$ cat config.mk
export PLATFORM = ihp-sg13g2
export DESIGN_NAME = hamming_frame_encoder
export DESIGN_NICKNAME = d
export VERILOG_FILES = /design/src/rtl/hamming_frame_encoder.sv
export SDC_FILE = /design/constraint.sdc
export NUM_CORES = 1
export LEC_CHECK = 0
export ABC_CLOCK_PERIOD_IN_PS = 2000
export BUFFER_PORTS_ARGS = -buffer_cell sg13g2_buf_2
export CORE_ASPECT_RATIO = 1.75
export CORE_MARGIN = 30
export CORE_UTILIZATION = 54
export DETAILED_ROUTE_END_ITERATION = 8
export PLACE_DENSITY = 0.8
export SLEW_MARGIN = 20
export SYNTH_ARGS = -nofsm -noshare
export SYNTH_HDL_FRONTEND = slang
export SYNTH_SLANG_ARGS = --single-unit
export TNS_END_PERCENT = 50
$ cat constraint.sdc
create_clock -name clk -period 2 [get_ports clk]
set_clock_uncertainty 0.15 [all_clocks]
set_input_delay 0.2 -clock clk [delete_from_list [all_inputs] [get_ports clk]]
set_output_delay 0.2 -clock clk [all_outputs]
set_load 0.005 [all_outputs]
$ cat src/rtl/hamming_frame_encoder.sv
// Hamming(7,4) encoder that packs codewords into frames for the interleaver.
// A flush zero-pads the current partial frame and emits it.
module hamming_frame_encoder #(
    parameter int n          = 7,
    parameter int k          = 4,
    parameter int symbol_num = 4
) (
    input  logic                      clk,
    input  logic                      rst,
    input  logic                      en,
    input  logic [k-1:0]              data_i,
    input  logic                      flush,
    output logic                      rdy,
    output logic                      eno,
    output logic [n*symbol_num-1:0]   data_o
);

    localparam int FW = n * symbol_num;
    localparam int CW = (symbol_num > 1) ? $clog2(symbol_num) : 1;
    localparam logic [CW-1:0] LAST = CW'(symbol_num - 1);

    typedef enum logic {
        FILL,
        PAD
    } state_t;

    state_t          state_q, state_d;
    logic [CW-1:0]   cnt_q, cnt_d;
    logic [FW-1:0]   acc_q, acc_d;
    logic [FW-1:0]   frame_q, frame_d;
    logic            eno_q, eno_d;

    logic [n-1:0]    cw;
    logic [n-1:0]    word;
    logic [FW-1:0]   slot_w;
    logic            last;
    logic            p1, p2, p4;

    assign last = (cnt_q == LAST);

    // Hamming(7,4) codeword: positions 1..7 = p1,p2,d1,p4,d2,d3,d4
    always_comb begin
        p1 = data_i[0] ^ data_i[1] ^ data_i[3];
        p2 = data_i[0] ^ data_i[2] ^ data_i[3];
        p4 = data_i[1] ^ data_i[2] ^ data_i[3];
        cw = {data_i[3], data_i[2], data_i[1], p4,
              data_i[0], p2, p1};
    end

    // Accumulator with this cycle's word (codeword or pad zero) in slot cnt
    always_comb begin
        word   = (state_q == FILL) ? cw : '0;
        slot_w = acc_q;
        slot_w[int'(cnt_q)*n +: n] = word;
    end

    // Next-state logic: slot filling, flush to PAD, and frame emit
    always_comb begin
        state_d = state_q;
        cnt_d   = cnt_q;
        acc_d   = acc_q;
        frame_d = frame_q;
        eno_d   = 1'b0;
        unique case (state_q)
            FILL: begin
                if (en) begin
                    if (last) begin
                        frame_d = slot_w;
                        eno_d   = 1'b1;
                        cnt_d   = '0;
                        acc_d   = '0;
                    end else begin
                        acc_d = slot_w;
                        cnt_d = cnt_q + CW'(1);
                        if (flush) begin
                            state_d = PAD;
                        end
                    end
                end else if (flush && (cnt_q != '0)) begin
                    state_d = PAD;
                end
            end
            PAD: begin
                if (last) begin
                    frame_d = slot_w;
                    eno_d   = 1'b1;
                    cnt_d   = '0;
                    acc_d   = '0;
                    state_d = FILL;
                end else begin
                    acc_d = slot_w;
                    cnt_d = cnt_q + CW'(1);
                end
            end
            default: state_d = FILL;
        endcase
    end

    // State, slot counter, accumulator and output registers
    always_ff @(posedge clk or posedge rst) begin
        if (rst) begin
            state_q <= FILL;
            cnt_q   <= '0;
            acc_q   <= '0;
            frame_q <= '0;
            eno_q   <= 1'b0;
        end else begin
            state_q <= state_d;
            cnt_q   <= cnt_d;
            acc_q   <= acc_d;
            frame_q <= frame_d;
            eno_q   <= eno_d;
        end
    end

    assign rdy    = (state_q == FILL);
    assign eno    = eno_q;
    assign data_o = frame_q;

endmodule

==> results of run 1 <==
==> cell usage in the layout, fill, tap and decap left out, types with 7 or more instances in the layout <==
cell type / instances
nor2b_1: 8
o21ai_1: 29
nand2_1: 14
nand3_1: 7
dfrbpq_1: 53
a22oi_1: 7
buf_1: 18
buf_4: 9
inv_1: 10
mux2_1: 25
buf_2: 37
==> where the power goes <==
group / switching (W) / internal (W)
Sequential: 0.000163 / 0.00203
Clock: 0.000210 / 0.000170
Combinational: 0.000394 / 0.000451
Total: 0.000767 / 0.00265
==> how the worst min path moves through the flow <==
stage	to	depth (start not counted)
after global routing	acc_q[5]	3
after global placement	acc_q[7]	2
after detailed placement	acc_q[7]	2
final	acc_q[5]	3
after CTS	acc_q[5]	3
after floorplan	acc_q[10]	2
==> routing by layer <==
layer | wire length, microns | vias to the layer above | part of all wire (%) | global-route usage, %
Metal3 | 2720 | 35 | 41 | 6.39
Metal1 | - | 777 | - | -
Metal4 | 208 | 2 | 3.1 | 0
Metal5 | 12 | - | 0.18 | 0
Metal2 | 3710 | 657 | 56 | 11.7
==> state kept, by name, summed over array words and instances, names as in the netlist <==
| register | count |
|---|---|
| data_o | 28 |
| acc_q | 21 |
| cnt_q | 2 |
| eno | 1 |
| state_q | 1 |
==> kinds of logic (layout without fill, tap and decap cells) <==
| family | count (synthesis) | in the layout | share of synthesized area [%] |
|---|---|---|---|
| buffers and inverters | 20 | 74 | 5.66 |
| xor gates and xnor gates | 7 | 7 | 2.50 |
| AOI/OAI and AO/OA | 37 | 37 | 8.56 |
| DFF | 53 | 53 | 63.8 |
| and+or+nand+nor | 40 | 40 | 8.30 |
| muxes | 25 | 25 | 11.2 |
==> worst max-delay path, stage by stage (launching register included) <==
cell and delay (ps):
dfrbpq_1 230, buf_1 190, inv_1 100, buf_1 160, buf_2 110
==> area by class of cell <==
class                      count  share of cell area [%]
clock inverter                 3                   0.364
timing repair buffer          55                    10.4
clock buffer                   9                    2.91
sequential                    53                    57.8
inverter                       7                   0.849
multi-input combinational    109                    27.6
==> per-stage QoR <==
stage	power, W	setup slack (ps)
3_5_place_dp	0.00308	669
2_1_floorplan	0.00280	514
3_3_place_gp	0.00306	706
5_1_grt	0.00360	533
4_1_cts	0.00346	618
6_report	0.00342	627
==> flow_summary.json, run 1 <==
{
  "tightest_slew_ps": 318,
  "cp-start-kind": "flop",
  "drive_gt1_share_pct": 19.9,
  "fin_crit_sh_pct": 68.6,
  "dieArea_sq_um": 22000,
  "maxSlewViolCount": 0,
  "cts_root_buf": "buf_4",
  "gp_congestion": 0.508,
  "grt_pass1_vias": 1515,
  "drv_fanout": 0,
  "hold_buffers": 0,
  "ir_drop_mv": 5.04,
  "yosysUniqueCellTypes": 22,
  "syn_area_per_cell_sq_um": 22.4,
  "fin_util_pct": 60.6,
  "endpoint_kind": "output port",
  "cp.arrival_ps": 1020,
  "clockBufferDepth": 2,
  "netlist_area_sq_um": 4070,
  "startpoint": "state_q",
  "drt_iter0_markers": 65,
  "cts_setup_buffers": 0,
  "grt_max_degree": 9,
  "yosysSeqAreaShare_pct": 63.8,
  "post-place-cells": 224,
  "maxSlewHeadroom_pct": 87.3,
  "yosys_register_bits": 53,
  "fmax_ghz": 0.728,
  "leakagePower_nw": 207,
  "syn-num-nets": 190,
  "drv_cap": 0,
  "io_pins": 38,
  "yosys.area.top_type_share_pct": 63.8,
  "cp.required_ps": 1650,
  "initial_core_util_pct": 55.0,
  "fin_hold_ws_ps": 15.0,
  "syn2layout_area_growth_pct": 10.3,
  "htreeDepth": 3,
  "seq_area_sq_um": 2600,
  "cp-endpoint": "rdy",
  "nNetsFinal": 243,
  "syn-instance-count": 182,
  "cts-buffers-inserted": 9,
  "final_area_sq_um": 4490,
  "grt.overflow.total": 0,
  "cts_resized": 0,
  "grt_pass1_wl_mm": 10.2,
  "io_buffers": 37,
  "synthTopCellsByCount": "53 x dfrbpq_1, 29 x o21ai_1, 25 x mux2_1",
  "dr.pass1.iters": 4,
  "multiInputGateArea_sq_um": 1240,
  "tapCellCount": 0,
  "die_h_microns": 175,
  "clock-sinks": 53,
  "setup_tns_ps": 0,
  "antenna_found_initial": 0,
  "drcViolationCount": 0,
  "power.density_nw_per_um2": 761,
  "synth_flop_cell": "dfrbpq_1",
  "tritoncts": "built",
  "worst_r2r_endpoint": "data_o[1]",
  "r2r-start": "cnt_q[1]",
  "r2r_slack_ps": 650,
  "dp_hpwl_mm": 5.44,
  "synth.area.top_cells": "dfrbpq_1 64%, mux2_1 11%, o21ai_1 6.5%",
  "ant_nets": 0,
  "worstRegToRegCells": 4,
  "rows": 30,
  "n_antenna_cell": 0,
  "vias": 1471,
  "clkTransAtPathRegs_ps": 50,
  "hp-start": "data_i[2]",
  "wl_mm": 6.65,
  "core_area_sq_um": 7400,
  "status": "complete, no violations",
  "yosys.area.top_type": "dfrbpq_1",
  "fillers": 372,
  "hold_class": "in -> reg",
  "grt_usage_pct": 4.37,
  "period_minus_slack_ps": 1370,
  "routed_via_density": 6.23,
  "hold_viol": 0,
  "final_cell_count_no_fill": 236,
  "dpl_cell_area_sq_um": 4340,
  "yosysWarnings": 1,
  "clk_latency_ps": 230,
  "wl_per_cell_microns": 28.2,
  "synth_most_common_cell": "dfrbpq_1",
  "rsz0062_at_grt": "no",
  "die_x_microns": 126,
  "setup_viol": 0,
  "worstPathMaxFanout": 8,
  "path_class": "reg -> out"
}
Note: power is estimated with default switching activity, not from simulation.
==> run 2, diff against run 1 <==
Settings changed: ABC_CLOCK_PERIOD_IN_PS 2000 to 1200, CORE_UTILIZATION 54 to 49, PLACE_DENSITY 0.8 to 0.76.
Clock period 2 ns to 1.2 ns, I/O delays scaled along.
==> run 2 against run 1 <==
Against the previous run: critical path type is now in -> reg; power grew 72%; flip-flop and latch count is the same; register-to-register slack lost 610 ps; global-route usage shrank 0.059 points; cell area grew 5.8%; first-iteration DRC count shrank 23%; non-clock buffer count grew 15; utilization shrank 1.2 points; final cell count grew 6.4%; routed wire length grew 5.3%; critical path depth grew 1; via count grew 5.3%.
==> flow_summary.json, run 2 (synthesized netlist as in run 1, its figures left out) <==
{
  "power.density_nw_per_um2": 1240,
  "fin_crit_sh_pct": 97.1,
  "maxSlewViolCount": 0,
  "grt_usage_pct": 4.31,
  "worstPathCellList": "dlygate4sd3_1, buf_2, xor2_1, xnor2_1, o21ai_1",
  "ir_drop_mv": 6.16,
  "n_antenna_cell": 0,
  "rows": 31,
  "clk_latency_ps": 240,
  "tritoncts": "built",
  "fmax_ghz": 0.858,
  "final_common_cell": "dfrbpq_1",
  "startpoint": "data_i[3]",
  "crit_buf_inv": 2,
  "htreeDepth": 3,
  "wl_per_cell_microns": 27.9,
  "gp_congestion": 0.484,
  "cts_root_buf": "buf_4",
  "grt_pass1_vias": 1557,
  "drv_fanout": 0,
  "wl_mm": 7.00,
  "vias": 1549,
  "largest_reg_flops": 28,
  "setup_viol": 0,
  "status": "complete, no violations",
  "die_x_microns": 129,
  "initial_core_util_pct": 50.9,
  "maxSlewHeadroom_pct": 89.9,
  "cp-start-kind": "input port",
  "leakagePower_nw": 232,
  "grt.overflow.total": 0,
  "hold_viol": 0,
  "nNetsFinal": 258,
  "syn2layout_area_growth_pct": 16.7,
  "layout_common_cells": "53 x dfrbpq_1, 42 x buf_2, 29 x o21ai_1",
  "critPathMaxStageDelay_ps": 350,
  "io_pins": 38,
  "tapCellCount": 0,
  "tightest_slew_ps": 253,
  "drt_iter0_markers": 50,
  "clock-sinks": 53,
  "drive_gt1_share_pct": 24.3,
  "rsz0062_at_grt": "yes",
  "hold_class": "in -> reg",
  "cts-buffers-inserted": 9,
  "cp.required_ps": 1150,
  "drv_cap": 0,
  "die_h_microns": 181,
  "path_class": "in -> reg",
  "period_minus_slack_ps": 1170,
  "dieArea_sq_um": 23300,
  "hp-start": "en",
  "drcViolationCount": 0,
  "fin_util_pct": 59.5,
  "core_area_sq_um": 7990,
  "io_buffers": 37,
  "final_area_sq_um": 4750,
  "power_w": 0.00587,
  "cp_slowest_cell": "dlygate4sd3_1",
  "clockBufferDepth": 2,
  "crit_family": "buffers and inverters",
  "ant_nets": 0,
  "dp_hpwl_mm": 5.45,
  "endpoint_kind": "flop",
  "dpl_cell_area_sq_um": 4450,
  "r2r-start": "cnt_q[0]",
  "grt_pass1_wl_mm": 10.6,
  "routed_via_density": 6.17,
  "clkTransAtPathRegs_ps": 50,
  "cp.arrival_ps": 1120,
  "worstPathMaxFanout": 4,
  "dr.pass1.iters": 4,
  "antenna_found_initial": 0,
  "grt_max_degree": 9
}
run 2: cell count changes in the layout (fill, tap and decap cells not counted), sizes merged:
cell,previous run,this run
buf,64,72
dlygate4sd3,0,7
run 2: final cells by class:
cell class / instances / area [sq um]
fill: 409 / 3240
sequential: 53 / 2600
multi-input combinational: 109 / 1240
timing repair buffer: 70 / 719
clock buffer: 9 / 131
inverter: 7 / 41.7
clock inverter: 3 / 16.3
run 2: metrics by stage:
| stage | worst slack (ps) | TNS, ps | hold WS, ps | instances |
|---|---|---|---|---|
| after global placement | 82.9 | 0 | 121 | 231 |
| after floorplan | 196 | 0 | 78.3 | 182 |
| after global routing | -8.24 | -21.1 | 78.0 | 251 |
| final | 34.6 | 0 | 83.2 | 251 |
| after detailed placement | 29.4 | 0 | 127 | 231 |
| after CTS | 8.35 | 0 | 63.4 | 250 |
run 2: routing by layer:
| layer | GRT usage, % | part of all wire [%] | vias up | wire [microns] |
|---|---|---|---|---|
| Metal1 | - | - | 811 | - |
| Metal2 | 11.8 | 57 | 707 | 3980 |
| Metal3 | 6.00 | 41 | 31 | 2850 |
| Metal4 | 0 | 2.6 | 0 | 179 |
| Metal5 | 0 | 0 | - | 0 |
run 2: timing repair:
item | in CTS | in global routing
hold endpoints to repair | 10 | 0
setup endpoints to repair | 0 | 20
gates resized for setup | 0 | 5
setup buffers | 0 | 1
hold buffers | 7 | 0
run 2: path summary, 6_finish.rpt:
check,end,slack [ps],cells past startpoint
worst min register to register,acc_q[14],140,2
worst max register to register,data_o[6],40,4
worst max-delay path,acc_q[15],30,5
max in group asynchronous,data_o[16],210,5
worst min-delay path,data_o[21],80,4
min in group asynchronous,cnt_q[1],380,3
run 2: report_power, final:
| part | internal (W) | total (W) | switching [W] |
|---|---|---|---|
| registers | 0.00338 | 0.00362 | 0.000247 |
| logic | 0.000895 | 0.00160 | 0.000703 |
| clock network | 0.000284 | 0.000648 | 0.000364 |
run 2: worst min-delay path, stage by stage:
cell	delay, ps
buf_2	70
nor2b_1	90
nand3_1	80
o21ai_1	70
==> run 3, diff against run 2 <==
Settings changed: SETUP_SLACK_MARGIN from default to 0.05.
==> run 3 against run 2 <==
Against the previous run: sequential share of layout area down 0.17 points; die area unchanged; combinational power about the same; critical path depth unchanged; utilization up 0.18 points; maximum frequency up 3.3%; sequential power about the same; register-to-register slack better by 70 ps; flip-flop and latch count unchanged; power about the same; cell area up 0.31%; worst hold slack worse by 64 ps; critical endpoint is now data_o[21]; highest routed layer unchanged.
==> flow_summary.json, run 3 (synthesized netlist as in run 1, its figures left out) <==
{
  "rows": 31,
  "worstPathMaxFanout": 4,
  "r2r-start": "cnt_q[0]",
  "fmax_ghz": 0.886,
  "cp.arrival_ps": 1090,
  "drt_iter0_markers": 45,
  "ir_drop_mv": 6.16,
  "tightest_slew_ps": 249,
  "io_buffers": 37,
  "route.metal4.wl_microns": 265,
  "crit_buf_inv": 2,
  "hp-start": "data_i[3]",
  "worst_r2r_endpoint": "data_o[18]",
  "clockBufferDepth": 2,
  "grt.overflow.total": 0,
  "n_antenna_cell": 0,
  "maxSlewViolCount": 0,
  "nNetsFinal": 260,
  "fillers": 408,
  "dp_slack_ps": 29.4,
  "power.density_nw_per_um2": 1230,
  "worst_slack_ps": 71.4,
  "fin_crit_sh_pct": 94.0,
  "rsz0062_at_grt": "yes",
  "wl_metal3_mm": 2.84,
  "status": "complete, no violations",
  "antenna_found_initial": 0,
  "tapCellCount": 0,
  "syn2layout_area_growth_pct": 17.1,
  "grt_pass1_wl_mm": 10.7,
  "cp.required_ps": 1160,
  "gp_congestion": 0.484,
  "initial_core_util_pct": 50.9,
  "min_to": "acc_q[13]",
  "drcViolationCount": 0,
  "dr.pass1.iters": 4,
  "dp_hpwl_mm": 5.45,
  "drv_cap": 0,
  "dieArea_sq_um": 23300,
  "worstRegToRegCells": 4,
  "htreeDepth": 3,
  "cp_slowest_cell": "dlygate4sd3_1",
  "internal_power_w": 0.00456,
  "pwr-share-seq_pct": 61.8,
  "io_pins": 38,
  "critPathMaxStageDelay_ps": 350,
  "r2r_slack_ps": 110,
  "combPwrFrac_pct": 27.3,
  "endpoint_kind": "flop",
  "die_x_microns": 129,
  "largest_reg_flops": 28,
  "multiInputGateArea_sq_um": 1240,
  "hold_class": "in -> reg",
  "leakagePower_nw": 231,
  "maxSlewHeadroom_pct": 90.1,
  "layout_common_cells": "53 x dfrbpq_1, 45 x buf_2, 29 x o21ai_1",
  "ant_nets": 0,
  "whs_path_depth": 3,
  "clk_latency_ps": 240,
  "wl_mm": 7.05,
  "setup_tns_ps": 0,
  "period_minus_slack_ps": 1130,
  "clkTransAtPathRegs_ps": 50,
  "grt_usage_pct": 4.33,
  "tritoncts": "built",
  "drv_fanout": 0,
  "wl_per_cell_microns": 27.8,
  "seq_area_sq_um": 2600,
  "grt_max_degree": 9,
  "grt_pass1_vias": 1562,
  "drive_gt1_share_pct": 25.3,
  "core_area_sq_um": 7990,
  "worstPathCellList": "dlygate4sd3_1, buf_2, xor2_1, xnor2_1, o21ai_1",
  "p_clk_share_pct": 11.0,
  "setup_viol": 0,
  "final_common_cell": "dfrbpq_1",
  "die_h_microns": 181,
  "crit_family": "buffers and inverters",
  "path_class": "in -> reg",
  "vias": 1532,
  "swShare_pct": 22.4,
  "clock-sinks": 53,
  "switching_power_w": 0.00131,
  "cts-buffers-inserted": 9,
  "cts_root_buf": "buf_4",
  "hold_viol": 0,
  "routed_via_density": 6.06,
  "cp-start-kind": "input port",
  "wl_metal2_mm": 3.94
}
==> run 3: cell count changes in the layout (fill, tap and decap cells not counted) <==
cell and delta:
buf_4 -1, buf_2 +3, inv_2 +1, inv_1 -1
==> run 3: worst max path at each step <==
stage               slack [ps]    endpoint  cells after the start       from
detailed placement          30  data_o[20]                      4   cnt_q[0]
finish                      70  data_o[21]                      5  data_i[0]
global placement            80  data_o[25]                      4   cnt_q[0]
floorplan                  200   data_o[1]                      6   cnt_q[0]
CTS                         30   data_o[4]                      4   cnt_q[0]
global route                50  data_o[21]                      5  data_i[0]
==> run 3: worst reg2reg max path: cells and delay by family, from the launching register on <==
| kind | cells | stage delay [ps] |
|---|---|---|
| flops | 1 | 260 |
| buf+inv | 2 | 260 |
| mux | 1 | 180 |
| simple gates | 1 | 130 |
==> run 3: final cells by class <==
class | count | share of cell area [%]
Sequential cell | 53 | 54.5
Multi-Input combinational cell | 109 | 26.1
Timing Repair Buffer | 72 | 15.4
Clock buffer | 9 | 2.74
Inverter | 7 | 0.914
Clock inverter | 3 | 0.343
==> run 3: metrics by stage <==
stage	cells	utilization [%]	power [W]	hold slack [ps]	instance area [sq um]
floorplan	182	-	0.00466	78.3	4070
global placement	231	55.7	0.00515	121	4450
detailed placement	231	55.7	0.00520	127	4450
CTS	250	59.0	0.00585	2.00	4710
global route	253	59.6	0.00618	16.5	4760
finish	253	59.6	0.00587	18.8	4760
==> run 3: what timing repair did <==
| item | in CTS | in global routing |
|---|---|---|
| resized for setup | 2 | 4 |
| setup endpoints to repair | 15 | 39 |
| hold buffers | 7 | 0 |
| setup buffers | 0 | 3 |
| hold endpoints to repair | 10 | 0 |
| pin swaps | 0 | 2 |
==> run 3: metal layers <==
layer / vias to the layer above / global-route usage, % / share of wire [%]
Metal3: 34 / 6.03 / 40
Metal5: - / 0 / 0
Metal4: 0 / 0 / 3.8
Metal1: 805 / - / -
Metal2: 693 / 11.8 / 56
==> run 3: power by group through the flow <==
stage / clock [W] / sequential [W] / combinational (W)
floorplan: 0 / 0.00360 / 0.00106
global placement: 0 / 0.00366 / 0.00149
detailed placement: 0 / 0.00367 / 0.00152
CTS: 0.000661 / 0.00364 / 0.00155
global route: 0.000712 / 0.00369 / 0.00178
finish: 0.000645 / 0.00363 / 0.00160
